--- src/rtl/pulse_gen_pkg.sv ---
// -----------------------------------------------------------------------------
// pulse_gen_pkg
// Shared definitions for the pulse train generator:
//   - pulse_state_e : burst state machine encoding (IDLE, HIGH, LOW, WAIT)
//   - DEF_CNT_W     : default width of the pulse-count / pulses-sent fields
//   - DEF_PER_W     : default width of the high / low period fields
// -----------------------------------------------------------------------------
package pulse_gen_pkg;

    localparam int unsigned DEF_CNT_W = 32;
    localparam int unsigned DEF_PER_W = 16;

    typedef enum logic [1:0] {
        IDLE = 2'd0,
        HIGH = 2'd1,
        LOW  = 2'd2,
        WAIT = 2'd3
    } pulse_state_e;

endpackage : pulse_gen_pkg

--- src/rtl/pulse_phase_timer.sv ---
// -----------------------------------------------------------------------------
// pulse_phase_timer
// Loadable PER_W-bit down-counter used to time the HIGH and LOW phases.
// The counter is loaded with (phase length - 1) on phase entry and counts down
// to zero, where it stops; tc is high while the count is zero, which marks the
// last cycle of the current phase.
//
// Ports:
//   clk      in   rising-edge clock
//   reset    in   synchronous active-high reset (count cleared)
//   load     in   load load_val on the next edge
//   load_val in   PER_W  value to load
//   tc       out  terminal count (count == 0)
// -----------------------------------------------------------------------------
module pulse_phase_timer
    import pulse_gen_pkg::*;
#(
    parameter int unsigned PER_W = DEF_PER_W
) (
    input  logic             clk,
    input  logic             reset,
    input  logic             load,
    input  logic [PER_W-1:0] load_val,
    output logic             tc
);

    logic [PER_W-1:0] cnt_r;

    // Down-counter: load on phase entry, otherwise count down and stop at zero.
    always_ff @(posedge clk) begin
        if (reset) begin
            cnt_r <= {PER_W{1'b0}};
        end else if (load) begin
            cnt_r <= load_val;
        end else if (cnt_r != {PER_W{1'b0}}) begin
            cnt_r <= cnt_r - {{(PER_W-1){1'b0}}, 1'b1};
        end else begin
            cnt_r <= cnt_r;
        end
    end

    assign tc = (cnt_r == {PER_W{1'b0}});

endmodule : pulse_phase_timer

--- src/rtl/pulse_train_gen.sv ---
// -----------------------------------------------------------------------------
// pulse_train_gen
// Generates a burst of pulseCount pulses, each high for max(highCycles,1)
// cycles and separated by max(lowCycles,1) low cycles. There is no trailing
// low phase after the final pulse. All outputs are registered.
//
// Optional feature (macro PULSE_TRAIN_GEN_WAIT_EN): when defined, the final
// high phase is extended in a WAIT state until waitOnMe is sampled high. When
// undefined, WAIT is not built and waitOnMe is ignored (port retained).
//
// Ports:
//   clk         in   rising-edge clock
//   reset       in   synchronous active-high reset
//   start       in   burst request, accepted only in IDLE
//   abort       in   terminate a burst in progress (wins over start)
//   pulseCount  in   CNT_W pulses per burst (latched on accepted start)
//   highCycles  in   PER_W high-phase length (latched on accepted start)
//   lowCycles   in   PER_W low-phase length  (latched on accepted start)
//   waitOnMe    in   release for the final high phase
//   pulse       out  pulse train
//   busy        out  burst in progress
//   done        out  one-cycle strobe on normal completion
//   pulsesSent  out  CNT_W completed pulses in current/last burst (saturating)
// -----------------------------------------------------------------------------
module pulse_train_gen
    import pulse_gen_pkg::*;
#(
    parameter int unsigned CNT_W = DEF_CNT_W,
    parameter int unsigned PER_W = DEF_PER_W
) (
    input  logic             clk,
    input  logic             reset,
    input  logic             start,
    input  logic             abort,
    input  logic [CNT_W-1:0] pulseCount,
    input  logic [PER_W-1:0] highCycles,
    input  logic [PER_W-1:0] lowCycles,
    input  logic             waitOnMe,
    output logic             pulse,
    output logic             busy,
    output logic             done,
    output logic [CNT_W-1:0] pulsesSent
);

    // Timer reload value for a phase: a zero period behaves as one cycle.
    function automatic logic [PER_W-1:0] phase_load(input logic [PER_W-1:0] cycles);
        logic [PER_W-1:0] res;
        if (cycles == {PER_W{1'b0}}) begin
            res = {PER_W{1'b0}};
        end else begin
            res = cycles - {{(PER_W-1){1'b0}}, 1'b1};
        end
        return res;
    endfunction

    pulse_state_e     state_r;
    pulse_state_e     state_next_s;

    logic [CNT_W-1:0] count_r;
    logic [PER_W-1:0] high_r;
    logic [PER_W-1:0] low_r;
    logic [CNT_W-1:0] sent_r;
    logic             pulse_r;
    logic             busy_r;
    logic             done_r;

    logic             timer_load_s;
    logic [PER_W-1:0] timer_val_s;
    logic             timer_tc_s;
    logic             latch_s;
    logic             sent_inc_s;
    logic             done_next_s;
    logic             last_pulse_s;
    logic             count_reached_s;

`ifndef PULSE_TRAIN_GEN_WAIT_EN
    logic             unused_wait_on_me_s;
    assign unused_wait_on_me_s = waitOnMe;
`endif

    // Compared one bit wider so the +1 can never wrap for an all-ones count.
    assign last_pulse_s    = (({1'b0, sent_r} + {{CNT_W{1'b0}}, 1'b1}) >= {1'b0, count_r});
    // Used at the end of LOW: only true for the zero-pulse burst.
    assign count_reached_s = (sent_r >= count_r);

    pulse_phase_timer #(
        .PER_W    (PER_W)
    ) u_phase_timer (
        .clk      (clk),
        .reset    (reset),
        .load     (timer_load_s),
        .load_val (timer_val_s),
        .tc       (timer_tc_s)
    );

    // Next-state, timer reload and completion decode.
    always_comb begin
        state_next_s = state_r;
        timer_load_s = 1'b0;
        timer_val_s  = {PER_W{1'b0}};
        latch_s      = 1'b0;
        sent_inc_s   = 1'b0;
        done_next_s  = 1'b0;

        if (abort) begin
            // Abort ends any burst without done and also blocks a start in IDLE.
            state_next_s = IDLE;
        end else begin
            case (state_r)
                IDLE: begin
                    if (start) begin
                        latch_s      = 1'b1;
                        timer_load_s = 1'b1;
                        if (pulseCount != {CNT_W{1'b0}}) begin
                            state_next_s = HIGH;
                            timer_val_s  = phase_load(highCycles);
                        end else begin
                            // Zero-pulse burst: one busy LOW cycle, then done.
                            state_next_s = LOW;
                            timer_val_s  = {PER_W{1'b0}};
                        end
                    end else begin
                        state_next_s = IDLE;
                    end
                end

                HIGH: begin
                    if (timer_tc_s) begin
                        sent_inc_s = 1'b1;
                        if (!last_pulse_s) begin
                            state_next_s = LOW;
                            timer_load_s = 1'b1;
                            timer_val_s  = phase_load(low_r);
                        end else begin
`ifdef PULSE_TRAIN_GEN_WAIT_EN
                            if (!waitOnMe) begin
                                state_next_s = WAIT;
                            end else begin
                                state_next_s = IDLE;
                                done_next_s  = 1'b1;
                            end
`else
                            state_next_s = IDLE;
                            done_next_s  = 1'b1;
`endif
                        end
                    end else begin
                        state_next_s = HIGH;
                    end
                end

                LOW: begin
                    if (timer_tc_s) begin
                        if (count_reached_s) begin
                            state_next_s = IDLE;
                            done_next_s  = 1'b1;
                        end else begin
                            state_next_s = HIGH;
                            timer_load_s = 1'b1;
                            timer_val_s  = phase_load(high_r);
                        end
                    end else begin
                        state_next_s = LOW;
                    end
                end

`ifdef PULSE_TRAIN_GEN_WAIT_EN
                WAIT: begin
                    if (waitOnMe) begin
                        state_next_s = IDLE;
                        done_next_s  = 1'b1;
                    end else begin
                        state_next_s = WAIT;
                    end
                end
`endif

                default: begin
                    state_next_s = IDLE;
                end
            endcase
        end
    end

    // State, latched configuration, counters and registered outputs.
    always_ff @(posedge clk) begin
        if (reset) begin
            state_r <= IDLE;
            count_r <= {CNT_W{1'b0}};
            high_r  <= {PER_W{1'b0}};
            low_r   <= {PER_W{1'b0}};
            sent_r  <= {CNT_W{1'b0}};
            pulse_r <= 1'b0;
            busy_r  <= 1'b0;
            done_r  <= 1'b0;
        end else begin
            state_r <= state_next_s;
            pulse_r <= (state_next_s == HIGH) || (state_next_s == WAIT);
            busy_r  <= (state_next_s != IDLE);
            done_r  <= done_next_s;

            if (latch_s) begin
                count_r <= pulseCount;
                high_r  <= highCycles;
                low_r   <= lowCycles;
                sent_r  <= {CNT_W{1'b0}};
            end else if (sent_inc_s && !(&sent_r)) begin
                sent_r  <= sent_r + {{(CNT_W-1){1'b0}}, 1'b1};
            end else begin
                sent_r  <= sent_r;
            end
        end
    end

    assign pulse      = pulse_r;
    assign busy       = busy_r;
    assign done       = done_r;
    assign pulsesSent = sent_r;

endmodule : pulse_train_gen

--- config.mk ---
export PLATFORM = ihp-sg13g2
export DESIGN_NAME = pulse_train_gen
export DESIGN_NICKNAME = d
export VERILOG_FILES = /design/src/rtl/pulse_gen_pkg.sv /design/src/rtl/pulse_phase_timer.sv /design/src/rtl/pulse_train_gen.sv
export SDC_FILE = /design/constraint.sdc
export NUM_CORES = 1
export LEC_CHECK = 0
export BUFFER_PORTS_ARGS = -buffer_cell sg13g2_buf_1
export CORE_MARGIN = 24
export CORE_UTILIZATION = 50
export DETAILED_ROUTE_END_ITERATION = 16
export GPL_TIMING_DRIVEN = 0
export PLACE_DENSITY = 0.76
export SYNTH_ARGS = -nofsm -noshare
export SYNTH_HDL_FRONTEND = slang
export SYNTH_SLANG_ARGS = --single-unit
--- constraint.sdc ---
create_clock -name clk -period 3.55 [get_ports clk]
set_input_delay 0.355 -clock clk [delete_from_list [all_inputs] [get_ports clk]]
set_output_delay 0.355 -clock clk [all_outputs]
set_load 0.01 [all_outputs]
==> run summary, run 1 <==
GP Congestion = 0.507
Sum Neg Setup Slack = 0 ps
N_diodes = 0
Tapcell Cnt = 0
Max-fanout violation count = 1
Layout cell share with drive strength beyond 1 = 7.03%
Data arrival time of the critical path = 3480 ps
RSZ-0062 raised after global routing = false
Tmin final = 3240 ps
Initial Utilization = 51.7%
Startpoint type of the worst setup path = flip-flop
Cell Pwr Density = 227 nW/um2
CP top delay family = buffers and inverters
Yosys top cell by area = dfrbpq_1
Nets = 1582
P_leak = 806 nW
Largest vdd supply drop = 5.99 mV
DRT iter0 DRCs = 677
Clk pin slew, worst setup/hold paths = 30 ps
Relative slew slack = 79.1%
Final setup violation count = 0
Area of the die = 51800 um2
Fin crit share = 91.3%
HPWL after DPL = 30900 um
Largest net degree at the start of global routing = 17
Die H = 228 um
Drt via density = 6.08
CTS max path bufs = 3
Seq/Total Area, Yosys = 35.2%
CP Cell Sequence = buf_8 -> buf_1 -> nand4_1 -> buf_2 -> nor4_2 -> buf_8 -> buf_1 -> nand3_1 -> o21ai_1 -> nand3b_1 -> a221oi_1 -> nand2_1 -> a221oi_1 -> buf_4 -> nor2_2 -> o21ai_1 -> buf_2 -> buf_8 -> buf_1 -> a21oi_1
Bufs and invs on worst path = 9
Worst Path Max Fanout = 8
Syn Std Cell Area = 16100 um2
Core box area = 31200 um2
CTS Sinks = 116
Failing checks = fanout limit
Final hold viol count = 0
Hold Crit Class = in2reg
Remaining DRCs = 0
Synth area leaders = dfrbpq_1 (35%), nand2_1 (7.8%), a21oi_1 (6.5%)
Critical path class = reg2reg
Post CTS Setup Buffer Count = 0
Router iterations before antenna repair = 4
Yosys top cell area share = 35.2%
Max-slew violation count = 0
Global-route wire length before repair = 60200 um
Util after Layout = 62.9%
Vias in the first global route = 9101
Post-route ant nets = 0
Slowest stage cell on the critical path = nor4_2
Total track usage = 10.1%
CTS tree = done
Synthesized flop and latch total = 116
Cts repair resizes = 0
Cell variety after synth = 38
Grt total ovfl = 0
Delay of the slowest critical-path stage = 310 ps
Vias post-DR = 9257
Buffers on Ports = 99
Status = complete, but fails checks
Cts hold-fix bufs = 0
Warnings, synthesis = 1
Setup Skew = 7.04 ps
Gate Count Post-Synth = 1196
Initial antenna violation count = 0
CP required = 3790 ps
Final WL = 38900 um
Total CTS buffers = 49
Clock network latency to the later pin of the worst-skew pair = 380 ps
Routed wire length per instance = 25.5 um
Syn avg cell area = 13.5 um2
# rows = 46
Area delta synth->final = 21.7%
Most used DFF post-synth = dfrbpq_1
# IOs = 104
Fmax = 309 MHz
Clock root buffer master = buf_8
Die W = 228 um
Slew @ Worst Pin = 525 ps
CTS H-tree lvls = 5
Worst setup EP type = flip-flop
Max_cap viols = 0
## metal layers
layer | global-route usage [%] | up-vias | routed length (um)
Metal4 | 0.110 | 14 | 2130
Metal3 | 15.6 | 350 | 16800
Metal5 | 0 | - | 101
Metal1 | - | 4729 | -
Metal2 | 25.6 | 4164 | 19800
## logic make-up after synthesis
family / Yosys count / synth area share, %
compound gates: 241 / 15.2
xor+xnor: 92 / 8.28
buf+inv: 145 / 7.87
flops: 116 / 35.2
mux: 6 / 0.675
other cells: 1 / 0.0450
simple gates: 595 / 32.7
## registers in the layout, indices dropped and copies added, names as in the netlist
| register | flops |
|---|---|
| pulsesSent | 32 |
| done | 1 |
| count_r | 32 |
| busy | 1 |
| low_r | 16 |
| high_r | 16 |
| u_phase_timer.cnt_r | 16 |
| state_r | 2 |
## synth_stat cells (all sizes together), types with 7 or more instances
cell type / instances
xor2: 34
nand2: 176
a21oi: 119
and4: 8
nand3: 43
o21ai: 61
nand4: 37
inv: 34
nor4: 39
and3: 10
nor3: 40
nor2b: 33
nor2: 105
nand2b: 56
dfrbpq: 116
nand3b: 7
a21o: 14
and2: 14
buf: 111
xnor2: 58
a221oi: 31
a22oi: 16
or2: 19
## cell usage in the layout (no fill, tap or decap), drive strengths merged, types with 6 or more instances in the layout
| cell type | instances |
|---|---|
| a21o | 14 |
| a21oi | 119 |
| a221oi | 31 |
| a22oi | 16 |
| and2 | 14 |
| and3 | 10 |
| and4 | 8 |
| buf | 311 |
| dfrbpq | 116 |
| inv | 46 |
| mux2 | 6 |
| nand2 | 176 |
| nand2b | 56 |
| nand3 | 43 |
| nand3b | 7 |
| nand4 | 37 |
| nor2 | 105 |
| nor2b | 33 |
| nor3 | 40 |
| nor4 | 39 |
| o21ai | 61 |
| or2 | 19 |
| tiehi | 116 |
| xnor2 | 58 |
| xor2 | 34 |
## where the power goes
group          switching, mW  internal, mW
clock                  0.553          1.34
combinational          0.333         0.255
sequential            0.0558          1.92
## cell type report
cell class	count	area [um2]
inverter	34	187
clock inverter	12	65.3
tie	116	842
sequential	116	5680
multi-input combinational	934	9180
clock buffer	49	1500
buffer	111	1080
timing repair buffer	151	1100
fill	1770	11600
## metrics by stage
stage,power [mW],setup WS [ps],hold WS (ps),instances,instance area [um2]
6_report,4.46,310,148,1523,19600
2_1_floorplan,2.41,1360,286,1311,17000
3_5_place_dp,2.56,443,303,1462,18100
5_1_grt,4.62,144,124,1523,19600
4_1_cts,4.47,396,123,1523,19600
3_3_place_gp,2.53,847,295,1410,17700
## tightest hold or removal path, delay by kind of cell
kind                   cells  cell delay, ps
buffers and inverters      1              50
AO/OA/AOI/OAI              1              50
AND/OR/NAND/NOR            1              30
## final timing paths
kind / start / end / slack (ps) / cells after the start
max: pulsesSent[10]$_SDFFE_PP0P_ / u_phase_timer.cnt_r[5]$_SDFFE_PP0P_ / 310 / 20
max reg2reg: pulsesSent[10]$_SDFFE_PP0P_ / u_phase_timer.cnt_r[5]$_SDFFE_PP0P_ / 310 / 20
min: lowCycles[7] / low_r[7]$_SDFFE_PP0P_ / 150 / 3
min reg2reg: high_r[8]$_SDFFE_PP0P_ / high_r[8]$_SDFFE_PP0P_ / 310 / 2
Note: power is estimated with default switching activity, not from simulation.
==> inputs of run 2 (changes only) <==
--- a/config.mk
+++ b/config.mk
@@ -11,6 +11,7 @@
 export DETAILED_ROUTE_END_ITERATION = 16
 export GPL_TIMING_DRIVEN = 0
 export PLACE_DENSITY = 0.76
+export SETUP_SLACK_MARGIN = 0.5
 export SYNTH_ARGS = -nofsm -noshare
 export SYNTH_HDL_FRONTEND = slang
 export SYNTH_SLANG_ARGS = --single-unit
==> run 2 against run 1 <==
Against the previous run: the run still ends with fanout limit unresolved; sequential cell count stayed put; core utilization is 0.33 points higher; die area stayed put; register-to-register slack better by 370 ps; largest cell class unchanged; final area is 0.52% higher; clock skew hardly changed; via count is 0.98% higher; highest routed layer unchanged; final cell count is 0.53% higher; critical endpoint unchanged.
==> run summary, run 2 (synthesis results as in run 1) <==
Design area = 19700 um2 (+0.52%)
N_diodes = 0 (unchanged)
Vias post-DR = 9348 (+0.98%)
Data arrival time of the critical path = 3110 ps (-370 ps)
Critical path class = reg2reg
Initial antenna violation count = 0 (unchanged)
Grt total ovfl = 0 (unchanged)
Max_cap viols = 0 (unchanged)
Die W = 228 um (unchanged)
RSZ-0062 raised after global routing = false
Cell Pwr Density = 226 nW/um2 (-0.47%)
GP Congestion = 0.507 (unchanged)
Max-slew violation count = 0 (unchanged)
Cts hold-fix bufs = 0 (unchanged)
Routed wire length per instance = 25.5 um (-0.25%)
Area delta synth->final = 22.3%
Placed Area = 18100 um2 (unchanged)
Hold Crit Class = in2reg
DRT iter0 DRCs = 737 (+8.9%)
Global-route wire length before repair = 60300 um (about the same)
Tmin final = 2870 ps (-369 ps)
Drt via density = 6.11 (+0.46%)
Final setup violation count = 0 (unchanged)
CTS tree = done
Die H = 228 um (unchanged)
Total CTS buffers = 49 (unchanged)
# rows = 46 (unchanged)
Post-route ant nets = 0 (unchanged)
Metal4 Wirelength = 2150 um (+0.84%)
Worst setup EP type = flip-flop
Status = complete, but fails checks
Worst Path Max Fanout = 8 (unchanged)
Bufs and invs on worst path = 9 (unchanged)
CTS Sinks = 116 (unchanged)
Fin crit share = 80.9% (-10 points)
Largest net degree at the start of global routing = 17 (unchanged)
Setup Skew = 7.01 ps (-0.0345 ps)
Delay of the slowest critical-path stage = 220 ps (-90 ps)
Slowest stage cell on the critical path = nor4_2
Tapcell Cnt = 0 (unchanged)
CP top delay family = buffers and inverters
Fmax = 348 MHz (+13%)
Commonest non-fill, non-tap cell in the layout = buf_1
CTS H-tree lvls = 5 (unchanged)
Clk pin slew, worst setup/hold paths = 30 ps (about the same)
Failing checks = fanout limit
Final hold viol count = 0 (unchanged)
Initial Utilization = 51.7% (unchanged)
HPWL after DPL = 30900 um (unchanged)
Remaining DRCs = 0 (unchanged)
Total track usage = 10.1% (about the same)
CP Cell Sequence = buf_8 -> buf_2 -> nand4_1 -> buf_2 -> nor4_2 -> buf_8 -> buf_2 -> a21oi_1 -> a221oi_1 -> and3_1 -> nand3_1 -> nor2b_1 -> a221oi_1 -> buf_4 -> nor2_2 -> o21ai_1 -> buf_2 -> buf_8 -> buf_2 -> a21oi_1
Core box area = 31200 um2 (unchanged)
Area of the die = 51800 um2 (unchanged)
Layout cell share with drive strength beyond 1 = 7.71% (+0.68 points)
Total power = 4.46 mW (about the same)
# IOs = 104 (unchanged)
Clock network latency to the later pin of the worst-skew pair = 380 ps (about the same)
Vias in the first global route = 9101 (unchanged)
CP required = 3790 ps (about the same)
CP most frequent cell = buf_2
Clock root buffer master = buf_8
Largest vdd supply drop = 4.78 mV (-20%)
Metal3 WL = 16900 um (+0.51%)
Final WL = 39000 um (+0.28%)
Sum Neg Setup Slack = 0 ps (unchanged)
CTS max path bufs = 3 (unchanged)
Router iterations before antenna repair = 5 (+1)
Nets = 1590 (+0.51%)
Relative slew slack = 78.8% (-0.26 points)
P_leak = 803 nW (-0.34%)
Metal2 WL = 19900 um (+0.26%)
Slew @ Worst Pin = 531 ps (+6.50 ps)
Startpoint type of the worst setup path = flip-flop
Buffers on Ports = 99 (unchanged)
Commonest cells after routing, fill and taps aside = buf_1 (224), nand2_1 (173), a21oi_1 (116), dfrbpq_1 (116), tiehi (116)
Max-fanout violation count = 1 (unchanged)
-- run 2: final timing paths --
check,startpoint,endpoint,slack (ps),cells after the start
hold / removal,lowCycles[9],low_r[9]$_SDFFE_PP0P_,150,3
setup reg to reg,pulsesSent[10]$_SDFFE_PP0P_,u_phase_timer.cnt_r[5]$_SDFFE_PP0P_,680,20
hold reg to reg,high_r[8]$_SDFFE_PP0P_,high_r[8]$_SDFFE_PP0P_,310,2
setup / recovery,pulsesSent[10]$_SDFFE_PP0P_,u_phase_timer.cnt_r[5]$_SDFFE_PP0P_,680,20
-- run 2: routing by layer --
| metal | GRT usage (%) | part of all wire, % |
|---|---|---|
| Metal4 | 0.0847 | 5.5 |
| Metal3 | 15.6 | 43 |
| Metal2 | 25.6 | 51 |
| Metal5 | 0 | 0.14 |
-- run 2: stage by stage --
| step | hold WS, ps | util, % | std cells | setup WS (ps) |
|---|---|---|---|---|
| after floorplan | 286 | - | 1311 | 1360 |
| after global placement | 295 | 56.7 | 1410 | 847 |
| after detailed placement | 303 | 57.9 | 1462 | 443 |
| after CTS | 123 | 62.9 | 1524 | 566 |
| after global routing | 124 | 63.2 | 1531 | 516 |
| final | 149 | 63.2 | 1531 | 678 |
-- run 2: cell type report --
type | instances | area [um2]
fill | 1755 | 11500
buffer | 111 | 1080
multi-input combinational | 934 | 9190
inverter | 34 | 187
tie | 116 | 842
clock inverter | 12 | 65.3
timing repair buffer | 159 | 1190
sequential | 116 | 5680
clock buffer | 49 | 1500
-- run 2: worst register-to-register path: cells and delay by family (launching register included) --
family	cells	stage delay, ps
DFF	1	200
and+or+nand+nor	6	830
buffers and inverters	9	1140
AOI/OAI and AO/OA	5	590
-- run 2: what timing repair did --
action | in CTS | in global routing
endpoints found under the setup margin | 8 | 24
resized for setup | 2 | 8
setup buffers | 1 | 7
pin swaps | 1 | 2
-- run 2: where the power goes --
group | total [mW] | switching, mW | internal (mW)
Combinational | 0.591 | 0.334 | 0.257
Sequential | 1.98 | 0.0568 | 1.92
Clock | 1.90 | 0.551 | 1.34
==> inputs of run 3 (changes only) <==
--- a/config.mk
+++ b/config.mk
@@ -10,7 +10,7 @@
 export CORE_UTILIZATION = 50
 export DETAILED_ROUTE_END_ITERATION = 16
 export GPL_TIMING_DRIVEN = 0
-export PLACE_DENSITY = 0.76
+export PLACE_DENSITY = 0.79
 export SETUP_SLACK_MARGIN = 0.5
 export SYNTH_ARGS = -nofsm -noshare
 export SYNTH_HDL_FRONTEND = slang
==> constraint.sdc (replaced) <==
create_clock -name clk -period 2.4 [get_ports clk]
set_input_delay 0.24 -clock clk [delete_from_list [all_inputs] [get_ports clk]]
set_output_delay 0.24 -clock clk [all_outputs]
set_load 0.01 [all_outputs]
==> run 3 against run 2 <==
Against the previous run: the flow finishes with violations (fanout limit, setup timing); final area is 14% higher; combinational power is 110% higher; final cell count is 11% higher; first-iteration DRC count is 23% higher; critical endpoint is now pulsesSent[21]$_SDFFE_PP0P_; largest power group unchanged.
==> run summary, run 3 (synthesis results as in run 1) <==
Core box area = 31200 um2 (unchanged)
GP Congestion = 0.520 (+2.5%)
Relative slew slack = 81.8% (+3.0 points)
Clock network latency to the later pin of the worst-skew pair = 380 ps (about the same)
Hold Crit Class = in2reg
Failing checks = fanout limit, setup timing
Max-slew violation count = 0 (unchanged)
Area delta synth->final = 39.3%
Commonest cells after routing, fill and taps aside = buf_1 (312), nand2_1 (164), tiehi (116)
Max_cap viols = 0 (unchanged)
Sum Neg Setup Slack = -5880 ps (-5880 ps)
Initial Utilization = 51.7% (unchanged)
Worst slack, placed = -632 ps (-1070 ps)
Delay of the slowest critical-path stage = 190 ps (-30 ps)
Status = complete, but fails checks
Tapcell Cnt = 0 (unchanged)
P_leak = 733 nW (-8.7%)
Setup Skew = 20.1 ps (+13.1 ps)
Total power = 6.99 mW (+57%)
Area of the die = 51800 um2 (unchanged)
Global-route wire length before repair = 66000 um (+9.5%)
Startpoint type of the worst setup path = flip-flop
Slowest stage cell on the critical path = dfrbpq_2
Clk pin slew, worst setup/hold paths = 30 ps (about the same)
Vias in the first global route = 9599 (+5.5%)
Non-filler cells, final = 1696 (+11%)
Nets = 1754 (+10%)
# rows = 46 (unchanged)
Commonest non-fill, non-tap cell in the layout = buf_1
CTS H-tree lvls = 5 (unchanged)
Router iterations before antenna repair = 5 (unchanged)
Routed wire length per instance = 28.1 um (+10%)
Vias post-DR = 10.9k (+16%)
CTS Sinks = 116 (unchanged)
Final WS setup = -363 ps (-1040 ps)
CTS max path bufs = 3 (unchanged)
CTS tree = done
Die W = 228 um (unchanged)
Worst Path Max Fanout = 5 (-3)
Largest net degree at the start of global routing = 17 (unchanged)
Critical path class = reg2reg
Total track usage = 11.0% (+0.96 points)
Final WL = 47600 um (+22%)
Placed Cells = 1462 (unchanged)
Util after Layout = 72.0% (+8.8 points)
Grt total ovfl = 0 (unchanged)
Die H = 228 um (unchanged)
Fin crit share = 115% (+34 points)
Worst setup EP type = flip-flop
Buffers on Ports = 99 (unchanged)
RSZ-0062 raised after global routing = true
CP required = 2660 ps (-1130 ps)
Total CTS buffers = 49 (unchanged)
Tmin final = 2760 ps (-108 ps)
Flop2flop setup slack = -360 ps (-1040 ps)
Post-route ant nets = 0 (unchanged)
CP most frequent cell = buf_2
Remaining DRCs = 0 (unchanged)
# IOs = 104 (unchanged)
Largest vdd supply drop = 10.9 mV (+130%)
Drt via density = 6.40 (+4.8%)
DRT iter0 DRCs = 906 (+23%)
Final hold viol count = 0 (unchanged)
Cell Pwr Density = 311 nW/um2 (+38%)
Cts hold-fix bufs = 0 (unchanged)
Initial antenna violation count = 0 (unchanged)
Clock root buffer master = buf_8
Layout cell share with drive strength beyond 1 = 15.8% (+8.1 points)
Max-fanout violation count = 1 (unchanged)
CP top delay family = buffers and inverters
HPWL after DPL = 31300 um (+1.3%)
Data arrival time of the critical path = 3020 ps (-90 ps)
Final setup violation count = 20 (+20)
N_diodes = 0 (unchanged)
Slew @ Worst Pin = 455 ps (-76.3 ps)
Bufs and invs on worst path = 23 (+14)
Fmax = 362 MHz (+3.9%)
[run 3: cell types whose count changed in the layout (fill, tap and decap cells not counted), sizes merged]
cell,delta
buf,+165
[run 3: where the power goes]
| part | switching (mW) | internal [mW] |
|---|---|---|
| sequential | 0.0883 | 2.85 |
| combinational | 0.659 | 0.579 |
| clock | 0.829 | 1.99 |
[run 3: worst reg2reg max path: cells and delay by family (launching register included)]
kind	cells	stage delay [ps]
buffers and inverters	23	1810
xor gates and xnor gates	1	110
DFF	1	190
and+or+nand+nor	5	510
[run 3: path summary, 6_finish.rpt]
path,startpoint,endpoint,cells past startpoint
min,lowCycles[1],low_r[1]$_SDFFE_PP0P_,3
max reg2reg,pulsesSent[10]$_SDFFE_PP0P_,pulsesSent[21]$_SDFFE_PP0P_,29
min reg2reg,count_r[2]$_SDFFE_PP0P_,count_r[2]$_SDFFE_PP0P_,2
max,pulsesSent[10]$_SDFFE_PP0P_,pulsesSent[21]$_SDFFE_PP0P_,29
[run 3: stage by stage]
step	hold slack [ps]	cell area (um2)
after floorplan	286	17000
after global placement	296	17700
after detailed placement	308	18100
after CTS	11.8	21200
after global routing	4.64	22500
final	34.6	22500
[run 3: what timing repair did]
item	4_1_cts	5_1_grt
setup buffers	97	75
setup endpoints to repair	51	58
resized for setup	105	106
pin swaps	51	56
[run 3: layout make-up]
class                           instances  area [um2]
Buffer                                111        1230
Clock inverter                         12        65.3
Sequential cell                       116        5710
Fill cell                            1383        8740
Multi-Input combinational cell        934        9500
Clock buffer                           50        1510
Inverter                               34         229
Tie cell                              116         842
Timing Repair Buffer                  323        3380
[run 3: per-layer routing]
metal / routed length, um / share of wire (%) / global-route usage (%)
Metal2: 22700 / 48 / 28.6
Metal3: 18900 / 40 / 16.4
Metal5: 234 / 0.49 / 0
Metal4: 5750 / 12 / 0.449
